Note: the PDK is modified. The flow below ran on ASAP7 with modified .lib files, in which the cells' delays, pin capacitances and power were randomly rescaled. The results are therefore not those of the original ASAP7. The other PDK files (.lef, .gds, wire RC) are unchanged.

<file path="config.mk">
export PLATFORM = asap7
export DESIGN_NAME = barrel_shift_arbiter
export DESIGN_NICKNAME = d
export VERILOG_FILES = /design/src/rtl/barrel_shift_arbiter.sv
export SDC_FILE = /design/constraint.sdc
export NUM_CORES = 1
export LEC_CHECK = 0
export BUFFER_PORTS_ARGS = -buffer_cell BUFx4_ASAP7_75t_R
export CELL_PAD_IN_SITES_DETAIL_PLACEMENT = 0
export CELL_PAD_IN_SITES_GLOBAL_PLACEMENT = 1
export CORE_MARGIN = 3
export CORE_UTILIZATION = 37
export CORNER = TC
export DETAILED_ROUTE_END_ITERATION = 16
export GPL_ROUTABILITY_DRIVEN = 0
export PLACE_DENSITY_LB_ADDON = 0.1
export SETUP_SLACK_MARGIN = 10.0
export SLEW_MARGIN = 20
export SYNTH_ARGS = -nofsm -noshare
export SYNTH_HDL_FRONTEND = slang
export SYNTH_SLANG_ARGS = --single-unit
export TC_NLDM_LIB_FILES = /design/modified/asap7sc7p5t_AO_RVT_TT_nldm_211120.lib /design/modified/asap7sc7p5t_INVBUF_RVT_TT_nldm_220122.lib /design/modified/asap7sc7p5t_OA_RVT_TT_nldm_211120.lib /design/modified/asap7sc7p5t_SIMPLE_RVT_TT_nldm_211120.lib /design/modified/asap7sc7p5t_SEQ_RVT_TT_nldm_220123.lib
</file>
<file path="constraint.sdc">
# times in ps, capacitances in fF
create_clock -name clk -period 410 [get_ports clk]
set_clock_uncertainty 10 [all_clocks]
set_input_delay 82 -clock clk [delete_from_list [all_inputs] [get_ports clk]]
set_output_delay 82 -clock clk [all_outputs]
set_load 5 [all_outputs]
</file>
<file path="src/rtl/barrel_shift_arbiter.sv">
// Round-robin arbiter that time-shares one external combinational barrel shifter
// among NREQ requesters, returning each tagged result on a single response channel.
module barrel_shift_arbiter #(
    parameter int NREQ  = 4,
    parameter int WIDTH = 8,
    parameter int SHW   = 3,
    localparam int IDW  = (NREQ > 1) ? $clog2(NREQ) : 1
) (
    input  logic                   clk,
    input  logic                   rst,
    input  logic [NREQ-1:0]        req_valid,
    output logic [NREQ-1:0]        req_ready,
    input  logic [NREQ*WIDTH-1:0]  req_data,
    input  logic [NREQ*SHW-1:0]    req_shift,
    output logic [WIDTH-1:0]       sh_data_in,
    output logic [SHW-1:0]         sh_shifts,
    input  logic [WIDTH-1:0]       sh_data_out,
    output logic                   rsp_valid,
    input  logic                   rsp_ready,
    output logic [WIDTH-1:0]       rsp_data,
    output logic [IDW-1:0]         rsp_id,
    output logic                   busy
);

    typedef enum logic [1:0] {
        IDLE  = 2'd0,
        SHIFT = 2'd1,
        RESP  = 2'd2
    } state_t;

    state_t             state_reg;
    logic [IDW-1:0]     last_grant_reg;
    logic [IDW-1:0]     op_id_reg;
    logic [WIDTH-1:0]   op_data_reg;
    logic [SHW-1:0]     op_shift_reg;
    logic [WIDTH-1:0]   rsp_data_reg;
    logic [IDW-1:0]     rsp_id_reg;
    logic               rsp_valid_reg;
    logic               busy_reg;

    logic [WIDTH-1:0]   data_arr  [NREQ];
    logic [SHW-1:0]     shift_arr [NREQ];
    logic [IDW-1:0]     cand_idx  [NREQ];
    logic [NREQ-1:0]    cand_hit;
    logic [IDW-1:0]     winner;
    logic               grant_valid;

    genvar gi;
    generate
        for (gi = 0; gi < NREQ; gi++) begin : g_unpack
            assign data_arr[gi]  = req_data[gi*WIDTH +: WIDTH];
            assign shift_arr[gi] = req_shift[gi*SHW +: SHW];
        end

        // Candidate gi is the requester gi+1 positions after the last grant, modulo NREQ.
        for (gi = 0; gi < NREQ; gi++) begin : g_cand
            logic [IDW:0] sum;
            assign sum = {1'b0, last_grant_reg} + (IDW+1)'(gi + 1);
            assign cand_idx[gi] = (sum >= (IDW+1)'(NREQ)) ? IDW'(sum - (IDW+1)'(NREQ))
                                                           : sum[IDW-1:0];
            assign cand_hit[gi] = req_valid[cand_idx[gi]];
        end
    endgenerate

    // Lowest candidate offset wins; iterating downward lets it overwrite the rest.
    always_comb begin
        grant_valid = 1'b0;
        winner      = '0;
        for (int k = NREQ - 1; k >= 0; k--) begin
            if (cand_hit[k]) begin
                grant_valid = 1'b1;
                winner      = cand_idx[k];
            end
        end
    end

    always_comb begin
        req_ready = '0;
        if (!rst && state_reg == IDLE && grant_valid) begin
            req_ready[winner] = 1'b1;
        end
    end

    always_ff @(posedge clk or posedge rst) begin
        if (rst) begin
            state_reg      <= IDLE;
            last_grant_reg <= IDW'(NREQ - 1);
            op_id_reg      <= '0;
            op_data_reg    <= '0;
            op_shift_reg   <= '0;
            rsp_data_reg   <= '0;
            rsp_id_reg     <= '0;
            rsp_valid_reg  <= 1'b0;
            busy_reg       <= 1'b0;
        end else begin
            case (state_reg)
                IDLE: begin
                    if (grant_valid) begin
                        op_data_reg    <= data_arr[winner];
                        op_shift_reg   <= shift_arr[winner];
                        op_id_reg      <= winner;
                        last_grant_reg <= winner;
                        busy_reg       <= 1'b1;
                        state_reg      <= SHIFT;
                    end
                end
                SHIFT: begin
                    rsp_data_reg  <= sh_data_out;
                    rsp_id_reg    <= op_id_reg;
                    rsp_valid_reg <= 1'b1;
                    state_reg     <= RESP;
                end
                RESP: begin
                    if (rsp_ready) begin
                        rsp_valid_reg <= 1'b0;
                        busy_reg      <= 1'b0;
                        state_reg     <= IDLE;
                    end
                end
                default: begin
                    rsp_valid_reg <= 1'b0;
                    busy_reg      <= 1'b0;
                    state_reg     <= IDLE;
                end
            endcase
        end
    end

    // Operand registers feed the shifter directly, so they only change on an accept.
    assign sh_data_in = op_data_reg;
    assign sh_shifts  = op_shift_reg;
    assign rsp_valid  = rsp_valid_reg;
    assign rsp_data   = rsp_data_reg;
    assign rsp_id     = rsp_id_reg;
    assign busy       = busy_reg;

endmodule
</file>
<file path="asap7_excerpts/config.mk">
# From asap7/config.mk (excerpt)
# The design's config.mk overrides what is set with ?=.
export DONT_USE_CELLS          = *x1p*_ASAP7* *xp*_ASAP7*
export DONT_USE_CELLS          += SDF* ICG*
export IO_PLACER_H             ?= M4
export IO_PLACER_V             ?= M5
export PLACE_DENSITY ?= 0.60
export MIN_ROUTING_LAYER       ?= M2
export MIN_CLK_ROUTING_LAYER   ?= M4
export MAX_ROUTING_LAYER       ?= M7
</file>
<file path="asap7_excerpts/tech.lef">
# From asap7/lef/asap7_tech_1x_201209.lef (excerpt)
LAYER M2
  TYPE ROUTING ;
  DIRECTION HORIZONTAL ;
  WIDTH 0.018 ;
  PITCH 0.045 0.036 ;
END M2
LAYER M3
  TYPE ROUTING ;
  DIRECTION VERTICAL ;
  PITCH 0.036 ;
  WIDTH 0.018 ;
END M3
LAYER M4
  TYPE ROUTING ;
  DIRECTION HORIZONTAL ;
  PITCH 0.048 ;
  WIDTH 0.024 ;
END M4
LAYER M5
  TYPE ROUTING ;
  DIRECTION VERTICAL ;
  PITCH 0.048 ;
  WIDTH 0.024 ;
END M5
LAYER M6
  TYPE ROUTING ;
  DIRECTION HORIZONTAL ;
  PITCH 0.064 ;
  WIDTH 0.032 ;
END M6
LAYER M7
  TYPE ROUTING ;
  DIRECTION VERTICAL ;
  PITCH 0.064 ;
  WIDTH 0.032 ;
  TYPE ROUTING ;
  DIRECTION VERTICAL ;
END M7
# From asap7/lef/asap7sc7p5t_28_R_1x_220121a.lef (excerpt)
SITE asap7sc7p5t
  CLASS CORE ;
  SIZE 0.054 BY 0.270 ;
END asap7sc7p5t
</file>
<file path="asap7_excerpts/setRC.tcl">
# From asap7/setRC.tcl (excerpt)
# kohm/um and fF/um, for estimates until the routed wires are extracted.
set_layer_rc -layer M2 -resistance 4.62311E-02 -capacitance 1.84542E-01
set_layer_rc -layer M3 -resistance 3.63251E-02 -capacitance 1.53955E-01
set_layer_rc -layer M4 -resistance 2.03083E-02 -capacitance 1.89434E-01
set_layer_rc -layer M5 -resistance 1.93005E-02 -capacitance 1.71593E-01
set_layer_rc -layer M6 -resistance 1.18619E-02 -capacitance 1.76146E-01
set_layer_rc -layer M7 -resistance 1.25311E-02 -capacitance 1.47030E-01
set_wire_rc -signal -resistance 3.23151E-02 -capacitance 1.73323E-01
set_wire_rc -clock -resistance 5.13971E-02 -capacitance 1.44549E-01
</file>
<file path="asap7_excerpts/modified/cells.lib">
/* modified .lib (not the original values) */
/* An excerpt, not the whole library; the values are the modified ones that the flow read. It holds,
   for a selection of cell families, the type with the most instances after synthesis of the first
   run. It also covers part of the worst setup path after synthesis of the first run. Delay tables
   are given for some arcs of that path, cut to the rows and columns near its slews and loads. Where
   several tables fit an arc's edges, the slowest sets its delay; tables that set no delay on this
   path are left out. Further tables are examples, with their first few index points only. All files
   have the units and conditions of the first. Everything else is left out. */
/* /design/modified/asap7sc7p5t_AO_RVT_TT_nldm_211120.lib (modified) */
library (asap7sc7p5t_AO_RVT_TT_nldm_211120) {
  delay_model : table_lookup;
  capacitive_load_unit (1,ff);
  leakage_power_unit : "1pW";
  time_unit : "1ps";
  voltage_unit : "1V";
  input_threshold_pct_fall : 50;
  input_threshold_pct_rise : 50;
  nom_voltage : 0.7;
  output_threshold_pct_fall : 50;
  output_threshold_pct_rise : 50;
  slew_lower_threshold_pct_fall : 10;
  slew_lower_threshold_pct_rise : 10;
  slew_upper_threshold_pct_fall : 90;
  slew_upper_threshold_pct_rise : 90;
  lu_table_template (delay_template_7x7_x1) {
    variable_1 : input_net_transition;
    variable_2 : total_output_net_capacitance;
  }
  power_lut_template (power_template_7x7_x1) {
    variable_1 : input_transition_time;
    variable_2 : total_output_net_capacitance;
  }
  cell (AO221x1_ASAP7_75t_R) {
    area : 0.1458;
    leakage_power () {
      value : 138.123;
    }
    pin (Y) {
      direction : output;
      function : "(A1 * A2) + (B1 * B2) + (C)";
      timing () {
        related_pin : "C";
        timing_sense : positive_unate;
        timing_type : combinational;
        when : "(A1 * !A2 * B1 * !B2)";
        cell_fall (delay_template_7x7_x1) {
          index_1 ("20, 40, 80");
          index_2 ("0.72, 1.44, 2.88");
          values ( \
            "43.2714, 48.0074, 55.7951", \
            "49.4797, 54.2111, 62.0295", \
            "59.1741, 64.119, 72.2364" \
          );
        }
      }
      internal_power () {
        related_pin : "C";
        when : "(!A1 * !A2 * !B1 * !B2)";
        rise_power (power_template_7x7_x1) {
          index_1 ("5, 10, 20");
          index_2 ("0.72, 1.44");
          values ( \
            "0.101995, 0.106096", \
            "0.0995446, 0.10347", \
            "0.0947779, 0.0975647" \
          );
        }
      }
    }
    pin (A1) {
      direction : input;
      capacitance : 0.47191;
    }
    pin (A2) {
      direction : input;
      capacitance : 0.437606;
    }
    pin (B1) {
      direction : input;
      capacitance : 0.517836;
    }
    pin (B2) {
      direction : input;
      capacitance : 0.484954;
    }
    pin (C) {
      direction : input;
      capacitance : 0.481658;
    }
  }
}
/* /design/modified/asap7sc7p5t_INVBUF_RVT_TT_nldm_220122.lib (modified) */
library (asap7sc7p5t_INVBUF_RVT_TT_nldm_211120) {
  lu_table_template (delay_template_7x7_x1) {
    variable_1 : input_net_transition;
    variable_2 : total_output_net_capacitance;
  }
  cell (BUFx2_ASAP7_75t_R) {
    area : 0.0729;
    leakage_power () {
      value : 267.395;
    }
    pin (Y) {
      direction : output;
      function : "A";
    }
    pin (A) {
      direction : input;
      capacitance : 0.646478;
    }
  }
  cell (BUFx6f_ASAP7_75t_R) {
    area : 0.1458;
    pin (Y) {
      direction : output;
      function : "A";
      timing () {
        related_pin : "A";
        timing_sense : positive_unate;
        timing_type : combinational;
        cell_fall (delay_template_7x7_x1) {
          index_1 ("10, 20");
          index_2 ("2.88, 5.76");
          values ( \
            "22.8147, 25.7177", \
            "27.4259, 30.2878" \
          );
        }
      }
    }
    pin (A) {
      direction : input;
      capacitance : 1.45547;
    }
  }
  cell (INVx1_ASAP7_75t_R) {
    area : 0.04374;
    leakage_power () {
      value : 72.6455;
    }
    pin (Y) {
      direction : output;
      function : "!A";
      timing () {
        related_pin : "A";
        timing_sense : negative_unate;
        timing_type : combinational;
        cell_rise (delay_template_7x7_x1) {
          index_1 ("10, 20");
          index_2 ("0.72, 1.44, 2.88");
          values ( \
            "9.22132, 12.3129, 18.3517", \
            "12.2888, 16.1847, 22.4345" \
          );
        }
      }
    }
    pin (A) {
      direction : input;
      capacitance : 0.51454;
    }
  }
}
/* /design/modified/asap7sc7p5t_OA_RVT_TT_nldm_211120.lib (modified) */
library (asap7sc7p5t_OA_RVT_TT_nldm_211120) {
  lu_table_template (delay_template_7x7_x1) {
    variable_1 : input_net_transition;
    variable_2 : total_output_net_capacitance;
  }
  cell (OA211x2_ASAP7_75t_R) {
    area : 0.11664;
    leakage_power () {
      value : 297.878;
    }
    pin (Y) {
      direction : output;
      function : "(A1 * B * C) + (A2 * B * C)";
      timing () {
        related_pin : "C";
        timing_sense : positive_unate;
        timing_type : combinational;
        when : "(A1 * A2 * B)";
        cell_fall (delay_template_7x7_x1) {
          index_1 ("10, 20");
          index_2 ("2.88, 5.76, 11.52");
          values ( \
            "52.5535, 60.4748, 73.6087", \
            "56.7991, 64.6836, 77.9453" \
          );
        }
      }
    }
    pin (A1) {
      direction : input;
      capacitance : 0.605234;
    }
    pin (A2) {
      direction : input;
      capacitance : 0.640966;
    }
    pin (B) {
      direction : input;
      capacitance : 0.488327;
    }
    pin (C) {
      direction : input;
      capacitance : 0.501523;
    }
  }
}
/* /design/modified/asap7sc7p5t_SIMPLE_RVT_TT_nldm_211120.lib (modified) */
library (asap7sc7p5t_SIMPLE_RVT_TT_nldm_211120) {
  lu_table_template (delay_template_7x7_x1) {
    variable_1 : input_net_transition;
    variable_2 : total_output_net_capacitance;
  }
  power_lut_template (power_template_7x7_x1) {
    variable_1 : input_transition_time;
    variable_2 : total_output_net_capacitance;
  }
  cell (AND2x2_ASAP7_75t_R) {
    area : 0.08748;
    leakage_power () {
      value : 274.108;
    }
    pin (Y) {
      direction : output;
      function : "(A * B)";
      internal_power () {
        related_pin : "B";
        rise_power (power_template_7x7_x1) {
          index_1 ("5, 10");
          index_2 ("1.44, 2.88, 5.76");
          values ( \
            "0.292412, 0.30565, 0.319205", \
            "0.286764, 0.299857, 0.313723" \
          );
        }
      }
    }
    pin (A) {
      direction : input;
      capacitance : 0.531659;
    }
    pin (B) {
      direction : input;
      capacitance : 0.578954;
    }
  }
  cell (AND4x1_ASAP7_75t_R) {
    area : 0.10206;
    pin (Y) {
      direction : output;
      function : "(A * B * C * D)";
      timing () {
        related_pin : "B";
        timing_sense : positive_unate;
        timing_type : combinational;
        cell_rise (delay_template_7x7_x1) {
          index_1 ("10, 20");
          index_2 ("2.88, 5.76");
          values ( \
            "47.0354, 61.4352", \
            "49.5644, 63.9309" \
          );
        }
      }
    }
    pin (A) {
      direction : input;
      capacitance : 0.654082;
    }
    pin (B) {
      direction : input;
      capacitance : 0.607773;
    }
    pin (C) {
      direction : input;
      capacitance : 0.604234;
    }
    pin (D) {
      direction : input;
      capacitance : 0.624557;
    }
  }
  cell (NAND2x1_ASAP7_75t_R) {
    area : 0.08748;
    leakage_power () {
      value : 110.395;
    }
    pin (Y) {
      direction : output;
      function : "(!A) + (!B)";
      timing () {
        related_pin : "A";
        timing_sense : negative_unate;
        timing_type : combinational;
        cell_rise (delay_template_7x7_x1) {
          index_1 ("5, 10");
          index_2 ("0.72, 1.44");
          values ( \
            "14.4242, 18.5444", \
            "16.8086, 21.0641" \
          );
        }
      }
    }
    pin (A) {
      direction : input;
      capacitance : 1.12881;
    }
    pin (B) {
      direction : input;
      capacitance : 1.12898;
    }
  }
  cell (NOR2x1_ASAP7_75t_R) {
    area : 0.08748;
    leakage_power () {
      value : 189.565;
    }
    pin (Y) {
      direction : output;
      function : "(!A * !B)";
      timing () {
        related_pin : "A";
        timing_sense : negative_unate;
        timing_type : combinational;
        cell_rise (delay_template_7x7_x1) {
          index_1 ("5, 10, 20");
          index_2 ("0.72, 1.44, 2.88");
          values ( \
            "11.7751, 15.3347, 22.3472", \
            "13.6828, 17.2705, 24.3194", \
            "16.7116, 20.7038, 27.7905" \
          );
        }
      }
    }
    pin (A) {
      direction : input;
      capacitance : 1.05143;
    }
    pin (B) {
      direction : input;
      capacitance : 1.06804;
    }
  }
  cell (OR2x2_ASAP7_75t_R) {
    area : 0.08748;
    pin (Y) {
      direction : output;
      function : "(A) + (B)";
      timing () {
        related_pin : "B";
        timing_sense : positive_unate;
        timing_type : combinational;
        cell_fall (delay_template_7x7_x1) {
          index_1 ("20, 40");
          index_2 ("1.44, 2.88, 5.76");
          values ( \
            "33.3325, 37.5102, 44.4633", \
            "40.5846, 44.8251, 51.8135" \
          );
        }
      }
    }
    pin (A) {
      direction : input;
      capacitance : 0.562456;
    }
    pin (B) {
      direction : input;
      capacitance : 0.578048;
    }
  }
  cell (OR3x1_ASAP7_75t_R) {
    area : 0.08748;
    leakage_power () {
      value : 204.488;
    }
    pin (Y) {
      direction : output;
      function : "(A) + (B) + (C)";
    }
    pin (A) {
      direction : input;
      capacitance : 0.656575;
    }
    pin (B) {
      direction : input;
      capacitance : 0.613899;
    }
    pin (C) {
      direction : input;
      capacitance : 0.614216;
    }
  }
  cell (TIEHIx1_ASAP7_75t_R) {
    area : 0.04374;
    leakage_power () {
      value : 1.58707;
    }
    pin (H) {
      direction : output;
      function : "1";
    }
  }
}
/* /design/modified/asap7sc7p5t_SEQ_RVT_TT_nldm_220123.lib (modified) */
library (asap7sc7p5t_SEQ_RVT_TT_nldm_220123) {
  lu_table_template (delay_template_7x7) {
    variable_1 : input_net_transition;
    variable_2 : total_output_net_capacitance;
  }
  power_lut_template (passive_power_template_7x1) {
    variable_1 : input_transition_time;
  }
  cell (DFFASRHQNx1_ASAP7_75t_R) {
    area : 0.37908;
    leakage_power () {
      value : 343.38;
    }
    pin (QN) {
      direction : output;
      function : "IQN";
      timing () {
        related_pin : "CLK";
        timing_sense : non_unate;
        timing_type : rising_edge;
        cell_fall (delay_template_7x7) {
          index_1 ("5, 10");
          index_2 ("2.88, 5.76");
          values ( \
            "84.0201, 100.807", \
            "86.1818, 102.968" \
          );
        }
      }
    }
    pin (CLK) {
      direction : input;
      capacitance : 0.398093;
      internal_power () {
        when : "(!D * !RESETN * !SETN * !QN)";
        rise_power (passive_power_template_7x1) {
          index_1 ("5, 10, 20");
          values ( \
            "0.288375, 0.285237, 0.279966" \
          );
        }
      }
    }
    pin (D) {
      direction : input;
      capacitance : 0.483044;
    }
    pin (RESETN) {
      direction : input;
      capacitance : 0.636219;
    }
    pin (SETN) {
      direction : input;
      capacitance : 0.928327;
    }
    ff (IQN,IQNN) {
      clear : "!SETN";
      clocked_on : "CLK";
      next_state : "!D";
      preset : "!RESETN";
    }
  }
}
</file>
# results with the modified .lib
; The excerpt's cells in the synthesized netlist of the first run
[synth_cells_by_type]
columns = lib_cell, count, area_um2
row1 = INVx1, 32, 1.400
row2 = DFFASRHQNx1, 29, 10.993
row3 = AND2x2, 24, 2.100
row4 = AO221x1, 23, 3.353
row5 = OA211x2, 12, 1.400
row6 = BUFx2, 10, 0.729
row7 = NOR2x1, 3, 0.262
row8 = OR3x1, 3, 0.262
row9 = BUFx6f, 2, 0.292
row10 = AND4x1, 2, 0.204
row11 = NAND2x1, 2, 0.175
row12 = OR2x2, 1, 0.087
row13 = TIEHIx1, 1, 0.044
row14 = other types (13), 38, 4.053
row15 = all cells, 182, 25.355

; Cell delays on the worst setup path before layout of the first run
; No wires, ideal clock.
[synth_path_start]
path_kind = reg-to-output
launch_clock_arrival_ps = 0.0
[synth_path_arcs]
columns = lib_cell, arc, edges, in_slew_ps, fanout, load_cap_fF, arc_delay_ps
row1 = DFFASRHQNx1, CLK -> QN, rise -> fall, 0.0, 5, 3.52, 85.6
row2 = AO221x1, C -> Y, fall -> fall, 52.8, 1, 0.49, 51.1
row3 = OA211x2, C -> Y, fall -> fall, 14.9, 4, 3.99, 57.7
row4 = OR2x2, B -> Y, fall -> fall, 29.7, 3, 2.42, 39.7
row5 = BUFx6f, A -> Y, fall -> fall, 18.9, 10, 4.85, 28.9
row6 = INVx1, A -> Y, fall -> rise, 13.3, 2, 1.22, 12.6
row7 = AND4x1, B -> Y, rise -> rise, 15.4, 1, 5.00, 59.0
[synth_path_end]
arrival_ps = 334.5
required_time_ps = 318.0
path_slack_ps = -16.5

# results with the modified .lib
==> out/summary.txt, run 1 <==
Vias per inst: 6.13
Io pins: 86
Max Cap Viol: 0
Max-Slew Margin vs Limit: 54.7%
Drt initial violations: 65
Final min period: 476 ps
Die boundary width: 14.3 um
Syn avg cell area: 0.139 um^2
RSZ-0062 raised after global routing: yes
Top_reg_cell synth: DFFASRHQNx1
# port buffers: 85
FF/Latch Area: 11.0 um^2
Cell taking the most area after synthesis: DFFASRHQNx1
Crit Path Category: flop to output port
Cell count after synthesis: 182
CTS tree: built
Failing checks: negative setup slack
Critical path depth: 6
Peak Freq: 2100 MHz
Site Rows: 29
Clock Sink Count: 29
FFs w/ async S/R, synth: 100%
H-tree depth: 2
DRC violations left: 0
Distinct cells, synth: 26
Vias in the first global route: 2158
Via count: 2282
Ys Warns: 1
Worst-path maximum fanout: 5
Max Root-Sink Buffers: 2
First-pass GRT wire length: 1.20 mm
Final Power: 723 uW
Root Buffer: BUFx2
Die height: 14.3 um
Multi-input gate area: 12.0 um^2
Inserted Diodes: 0
Routed len/inst: 2.20 um
Final setup fails: 6
Top-count cell post-synth: INVx1
Post-synthesis sequential area ratio: 43.4%
Share of cells above drive strength 1: 54.5%
Skew-Pair Late Insertion Delay: 67 ps
Crit-path cells: AO221x1 > OA211x2 > OR2x2 > INVx3 > AND4x2 > BUFx6f
Antenna Nets Post-Route: 0
Largest net degree at the start of global routing: 28
Area growth syn-to-layout: 55.4%
Crit path DAT: 384 ps
Grt total ovfl: 0
Hold_buf cts: 0
R2R depth: 7
Total GRT Usage: 4.69%
DIE AREA: 204 um^2
Inserted Clock Buffers: 5
Fill count: 390
Power per cell area: 18400 nW/um^2
Slowest CP cell: DFFASRHQNx1
Dpl hpwl: 679 um
Area after DPL: 37.5 um^2
Crit. End Element: output port
Synth area leaders: DFFASRHQNx1, AO221x1, AND2x2
Peak VDD IR: 4.08 mV
CORE AREA: 64.3 um^2
DRT Pass-1 Iters: 4
Worst-path clk slew: 36 ps
Final WS setup: -65.7 ps
Period utilisation layout: 116%
Layout Nets: 372
Delay-heaviest family, CP: flip-flops
Post-Syn Area: 25.4 um^2
Initial core utilization: 39.5%
Slew at the pin closest to its max-slew limit: 145 ps
Total wire length: 819 um
Fin. max-slew vios: 0
Leak pwr: 51.9 nW
Status: complete, but fails checks
Final hold vios: 0
CP required: 318 ps
Worst hold path type: primary input to asynchronous set/reset pin
Worst path bufs/invs: 2
Register bit total from synthesis: 29
Commonest cells in the netlist: INVx1, DFFASRHQNx1, AND2x2, AO221x1, OA211x2
Max stage delay on crit path: 101 ps
CP Launch Type: flop
Top-area cell type share of the netlist area: 43.4%
Post-route cell area: 39.4 um^2
==> through the flow <==
stage / cells / hold WS, ps / TNS (ps) / setup WS [ps] / util (%)
2_1_floorplan: 210 / 60.8 / -5.17 / -5.17 / -
3_3_place_gp: 358 / 62.5 / -58.3 / -19.5 / 58.4
3_5_place_dp: 358 / 63.4 / -80.4 / -21.9 / 58.4
4_1_cts: 368 / 14.2 / -213 / -66.4 / 60.2
5_1_grt: 372 / 11.6 / -349 / -76.6 / 61.3
6_report: 372 / 16.0 / -249 / -65.7 / 61.3
==> path summary, 6_finish.rpt <==
check | startpoint | to | slack (ps)
setup reg to reg | last_grant_reg[0] | sh_data_in[3] | -2
hold reg to reg | op_id_reg[1] | op_id_reg[1] | 61
max in group asynchronous | rst | last_grant_reg[1] | 236
setup / recovery | last_grant_reg[0] | req_ready[0] | -66
hold / removal | rst | sh_data_in[4] | 16
min in group clk | sh_data_out[3] | rsp_data[3] | 35
==> cells in the final DEF, fill, tap and decap left out, types with 5 or more instances in the layout <==
| cell | Yosys | layout |
|---|---|---|
| BUFx4 | 0 | 81 |
| BUFx3 | 0 | 17 |
| BUFx2 | 10 | 5 |
| OA211x2 | 12 | 12 |
| AO221x1 | 23 | 23 |
| BUFx6f | 2 | 10 |
| OA21x2 | 9 | 9 |
| TIEHIx1 | 1 | 29 |
| DFFASRHQNx1 | 29 | 29 |
| AO21x1 | 10 | 10 |
| INVx1 | 32 | 32 |
| AND2x2 | 24 | 24 |
==> per-layer routing <==
| metal | GRT usage, % | wire length (um) | vias up |
|---|---|---|---|
| M1 | - | - | 873 |
| M2 | 8.02 | 256 | 1194 |
| M3 | 7.15 | 312 | 158 |
| M4 | 4.92 | 150 | 55 |
| M5 | 3.63 | 100 | 2 |
| M6 | 0 | 0 | 0 |
| M7 | 0 | 0 | - |
==> where the power goes <==
part           switching, mW  internal, mW  total [mW]
clock network         0.0275        0.0317      0.0592
logic                  0.212         0.268       0.480
registers             0.0210         0.163       0.184
==> cell families (layout without fill, tap and decap cells) <==
| kind of cell | after synthesis | in the layout | synth area share (%) |
|---|---|---|---|
| compound gates | 63 | 63 | 30.1 |
| buf+inv | 46 | 150 | 10.2 |
| flops | 29 | 29 | 43.4 |
| other cells | 1 | 29 | 0.173 |
| simple gates | 43 | 43 | 16.2 |
==> cell type report <==
type | count | share of cell area, %
clock buffers | 7 | 1.52
flip-flops and latches | 29 | 27.9
tie cells | 29 | 3.22
clock inverters | 1 | 0.111
well taps | 58 | 4.29
multi-input cells | 106 | 30.5
repair buffers | 108 | 28.5
inverters | 34 | 4.03
==> what timing repair did <==
item,CTS,global route
setup buffers,2,2
resized for setup,13,8
endpoints found under the hold margin,0,0
pin swaps,10,18
endpoints found under the setup margin,4,15
gates cloned,0,2
(Power assumes the default switching activity.)
==> inputs of run 2 (changes only) <==
Settings changed: REMOVE_ABC_BUFFERS set to 1.
# results with the modified .lib
==> run 2 against run 1 <==
Net effect:
- the run still ends with negative setup slack unresolved
- sequential share of layout area grew 0.67 points
- combinational power shrank 6.7%
- register-to-register slack gained 27 ps
- power shrank 4.5%
- sequential power is essentially flat
- cell area shrank 2.3%
- core utilization shrank 1.4 points
- critical path type unchanged
- largest cell class unchanged
- largest power group unchanged
==> out/summary.txt, run 2 (synthesis results as in run 1) <==
DRC violations left: 0
Vias per inst: 5.89
Worst-path clk slew: 36 ps
Antenna Nets Post-Route: 0
Crit Path Category: flop to output port
Final setup fails: 4
Pre-CTS setup slack: -22.1 ps
First-pass GRT wire length: 1.17 mm
Grt total ovfl: 0
Peak VDD IR: 4.09 mV
Crit. End Element: output port
Max Cap Viol: 0
Cells after DPL: 359
CORE AREA: 64.3 um^2
Area growth syn-to-layout: 51.8%
Inserted Diodes: 0
Fin Setup TNS: -201 ps
Crit path DAT: 378 ps
Combinational Power Share: 64.9%
Non-filler instance count after layout: 368
Commonest non-fill, non-tap cell in the layout: BUFx4
Status: complete, but fails checks
Io pins: 86
Final WS setup: -59.5 ps
Final hold vios: 0
CP Launch Type: flop
R2R depth: 6
Leak pwr: 49.6 nW
Clock Sink Count: 29
Slowest CP cell: DFFASRHQNx1
Worst-path maximum fanout: 5
Crit-path cells: AO221x1 > OA211x2 > OR2x2 > INVx2 > AND4x1 > BUFx6f
H-tree depth: 2
Final min period: 470 ps
Dpl hpwl: 670 um
Via count: 2166
Layout Nets: 368
Initial core utilization: 39.5%
Max stage delay on crit path: 98 ps
Root Buffer: BUFx2
RSZ-0062 raised after global routing: yes
Share of cells above drive strength 1: 52.6%
Worst hold path type: primary input to asynchronous set/reset pin
CTS tree: built
Delay-heaviest family, CP: flip-flops
Peak Freq: 2130 MHz
Failing checks: negative setup slack
Int Power: 438 uW
Die height: 14.3 um
DRT Pass-1 Iters: 4
Max Root-Sink Buffers: 2
Final Power: 690 uW
Total GRT Usage: 4.56%
Inserted Clock Buffers: 5
Slew at the pin closest to its max-slew limit: 141 ps
Fin. max-slew vios: 0
Commonest non-fill, non-tap cells in the layout: BUFx4, INVx1, DFFASRHQNx1, TIEHIx1, AND2x2
Routed len/inst: 2.11 um
Die boundary width: 14.3 um
Sequential share of power: 26.6%
Final Util: 59.9%
Sw Pwr: 252 uW
Drt initial violations: 73
Switching share of total power: 36.6%
Worst path bufs/invs: 2
Total wire length: 776 um
# port buffers: 85
Critical path depth: 6
DIE AREA: 204 um^2
Clock power frac: 8.5%
Largest net degree at the start of global routing: 21
Site Rows: 29
Vias in the first global route: 2163
CP required: 318 ps
Period utilisation layout: 115%
Max-Slew Margin vs Limit: 56.0%
Skew-Pair Late Insertion Delay: 66 ps
Power per cell area: 17900 nW/um^2
[run 2: changes by cell type in the layout (fill, tap and decap cells not counted), sizes merged]
| cell | change |
|---|---|
| BUF | -4 |
[run 2: final timing paths]
| check | from | to | slack (ps) |
|---|---|---|---|
| worst max-delay path | last_grant_reg[0] | req_ready[0] | -60 |
| worst min-delay path | rst | sh_shifts[2] | 16 |
| worst max register to register | last_grant_reg[0] | sh_shifts[0] | 25 |
| worst min register to register | op_id_reg[1] | op_id_reg[1] | 62 |
| max in group asynchronous | rst | last_grant_reg[0] | 251 |
| min in group clk | sh_data_out[2] | rsp_data[2] | 36 |
[run 2: what timing repair did]
action	in CTS	in global routing
gates resized for setup	9	0
hold buffers	0	0
endpoints found under the setup margin	4	4
setup buffers	0	1
pin swaps	3	2
[run 2: per-stage QoR]
stage | hold slack (ps) | cell area [um^2]
after floorplan | 61.3 | 25.6
after global placement | 62.8 | 37.6
after detailed placement | 65.0 | 37.6
after CTS | 14.2 | 38.4
after global routing | 12.3 | 38.5
final | 15.5 | 38.5
[run 2: final cells by class]
| cell class | instances | area, um^2 |
|---|---|---|
| clock buffers | 7 | 0.598 |
| clock inverters | 1 | 0.0437 |
| fillers | 397 | 25.8 |
| inverters | 34 | 1.57 |
| multi-input cells | 106 | 11.7 |
| flip-flops and latches | 29 | 11.0 |
| well taps | 58 | 1.69 |
| tie cells | 29 | 1.27 |
| repair buffers | 104 | 10.6 |
[run 2: per-layer routing]
layer / GRT usage (%) / routed length (um) / up-vias / share of wire [%]
M7: 0 / 0 / - / 0
M6: 0 / 0 / 0 / 0
M5: 2.60 / 73 / 0 / 9.4
M4: 5.42 / 162 / 43 / 21
M3: 7.74 / 312 / 141 / 40
M2: 7.12 / 228 / 1118 / 29
M1: - / - / 864 / -
[run 2: power by group through the flow]
stage / clock (mW) / combinational [mW] / sequential (mW)
detailed placement: 0 / 0.447 / 0.187
floorplan: 0 / 0.264 / 0.190
finish: 0.0590 / 0.448 / 0.183
global route: 0.0636 / 0.469 / 0.186
global placement: 0 / 0.446 / 0.187
CTS: 0.0603 / 0.451 / 0.184
==> inputs of run 3 (changes only) <==
Settings changed: RECOVER_POWER set to 100.
# results with the modified .lib
==> run 3 against run 2 <==
Net effect:
- the run still ends with negative setup slack unresolved
- sequential cell count is the same
- highest routed layer unchanged
- critical path depth is the same
- cell count is the same
- die area is the same
- non-clock buffer count is the same
- worst hold slack lost 0.29 ps
- largest power group unchanged
- clock power is essentially flat
- sequential power is essentially flat
==> out/summary.txt, run 3 (synthesis results as in run 1) <==
Peak VDD IR: 4.00 mV
Commonest non-fill, non-tap cells in the layout: BUFx4, INVx1, DFFASRHQNx1, TIEHIx1, AND2x2
Max Cap Viol: 0
Power per cell area: 17900 nW/um^2
# port buffers: 85
Worst hold path type: primary input to asynchronous set/reset pin
Status: complete, but fails checks
CORE AREA: 64.3 um^2
Critical path depth: 6
DRT Pass-1 Iters: 4
Pre-CTS setup slack: -22.1 ps
Die height: 14.3 um
DRC violations left: 0
CP Launch Type: flop
Layout Nets: 368
Final min period: 470 ps
Crit Path Category: flop to output port
Vias in the first global route: 2163
Skew-Pair Late Insertion Delay: 66 ps
First-pass GRT wire length: 1.17 mm
Site Rows: 29
Commonest non-fill, non-tap cell in the layout: BUFx4
Worst path bufs/invs: 2
Delay-heaviest family, CP: flip-flops
Slew at the pin closest to its max-slew limit: 141 ps
Clock Sink Count: 29
Max Root-Sink Buffers: 2
Fin. max-slew vios: 0
M3 usage in global routing: 7.74%
Total GRT Usage: 4.56%
Root Buffer: BUFx2
Grt total ovfl: 0
Final Util: 59.7%
Failing checks: negative setup slack
Total wire length: 779 um
Final setup fails: 15
CTS tree: built
Largest net degree at the start of global routing: 21
Final hold vios: 0
Peak Freq: 2130 MHz
Inserted Diodes: 0
Initial core utilization: 39.5%
Crit. End Element: output port
GR Layer Usage M2: 7.12%
M4 Track Usage GR: 5.42%
Io pins: 86
Vias per inst: 5.87
Crit path DAT: 378 ps
DIE AREA: 204 um^2
R2R depth: 6
Die boundary width: 14.3 um
Share of cells above drive strength 1: 52.3%
H-tree depth: 2
Period utilisation layout: 115%
Inserted Clock Buffers: 5
Via count: 2161
Dpl hpwl: 670 um
Antenna Nets Post-Route: 0
Area growth syn-to-layout: 51.3%
Final WS setup: -60.3 ps
Max stage delay on crit path: 98 ps
Worst-path clk slew: 37 ps
Crit Reg-Reg Startpoint: last_grant_reg[0]
Final Power: 686 uW
Leak pwr: 49.3 nW
Max-Slew Margin vs Limit: 56.0%
Fin Hold WS: 15.2 ps
Worst-path maximum fanout: 5
R2R Setup Slk: -5 ps
Global route hottest layer: M3
RSZ-0062 raised after global routing: yes
Fill count: 400
Slowest CP cell: DFFASRHQNx1
Drt initial violations: 83
CP required: 318 ps
Routed len/inst: 2.12 um
Crit-path cells: AO221x1 > OA211x2 > OR2x2 > INVx2 > AND4x1 > BUFx6f
Reg-to-reg endpoint: sh_data_in[1]
[run 3: cell count changes in the layout (fill, tap and decap cells not counted)]
cell,before,now
BUFx2,5,9
BUFx3,18,14
NAND2x2,1,0
NAND2x1,2,3
[run 3: timing repair]
action / 4_1_cts / 5_1_grt
pin swaps: 3 / 2
endpoints found under the setup margin: 4 / 4
setup buffers: 0 / 1
hold buffers: 0 / 0
endpoints found under the hold margin: 0 / 0
gates resized for setup: 9 / 0
[run 3: through the flow]
stage	instance area, um^2	TNS (ps)	std cells
3_5_place_dp	37.6	-171	359
4_1_cts	38.4	-226	367
2_1_floorplan	25.6	-222	198
3_3_place_gp	37.6	-164	359
6_report	38.4	-234	368
5_1_grt	38.4	-483	368
[run 3: layout make-up]
cell class                      instances  area (um^2)  share of cell area, %
Multi-Input combinational cell        106         11.7                   30.4
Sequential cell                        29         11.0                   28.7
Timing Repair Buffer                  104         10.5                   27.4
Tap cell                               58         1.69                   4.41
Inverter                               34         1.57                   4.10
Tie cell                               29         1.27                   3.31
Clock buffer                            7        0.598                   1.56
Clock inverter                          1       0.0437                  0.114
[run 3: routing by layer]
layer,wire [um],vias up
M1,-,864
M2,230,1119
M3,313,137
M4,162,41
M5,72,0
M6,0,0
M7,0,-
[run 3: power breakdown]
| group | switching (mW) | leakage, nW | internal, mW | total, mW |
|---|---|---|---|---|
| registers | 0.0203 | 6.39 | 0.163 | 0.183 |
| logic | 0.204 | 41.6 | 0.240 | 0.443 |
| clock network | 0.0276 | 1.24 | 0.0317 | 0.0592 |
[run 3: worst max path at each step]
stage | startpoint | endpoint
final | last_grant_reg[0] | req_ready[0]
after global routing | last_grant_reg[0] | req_ready[0]
after CTS | last_grant_reg[0] | req_ready[0]
after detailed placement | req_valid[1] | req_ready[1]
after global placement | req_valid[1] | req_ready[0]
after floorplan | req_valid[3] | req_ready[3]
[run 3: worst register-to-register path, stage delays in order (launching register included)]
cell	delay [ps]
DFFASRHQNx1	98
AO221x1	49
OA211x2	47
BUFx3	30
NAND2x1	69
AO221x1	58
OA211x2	34
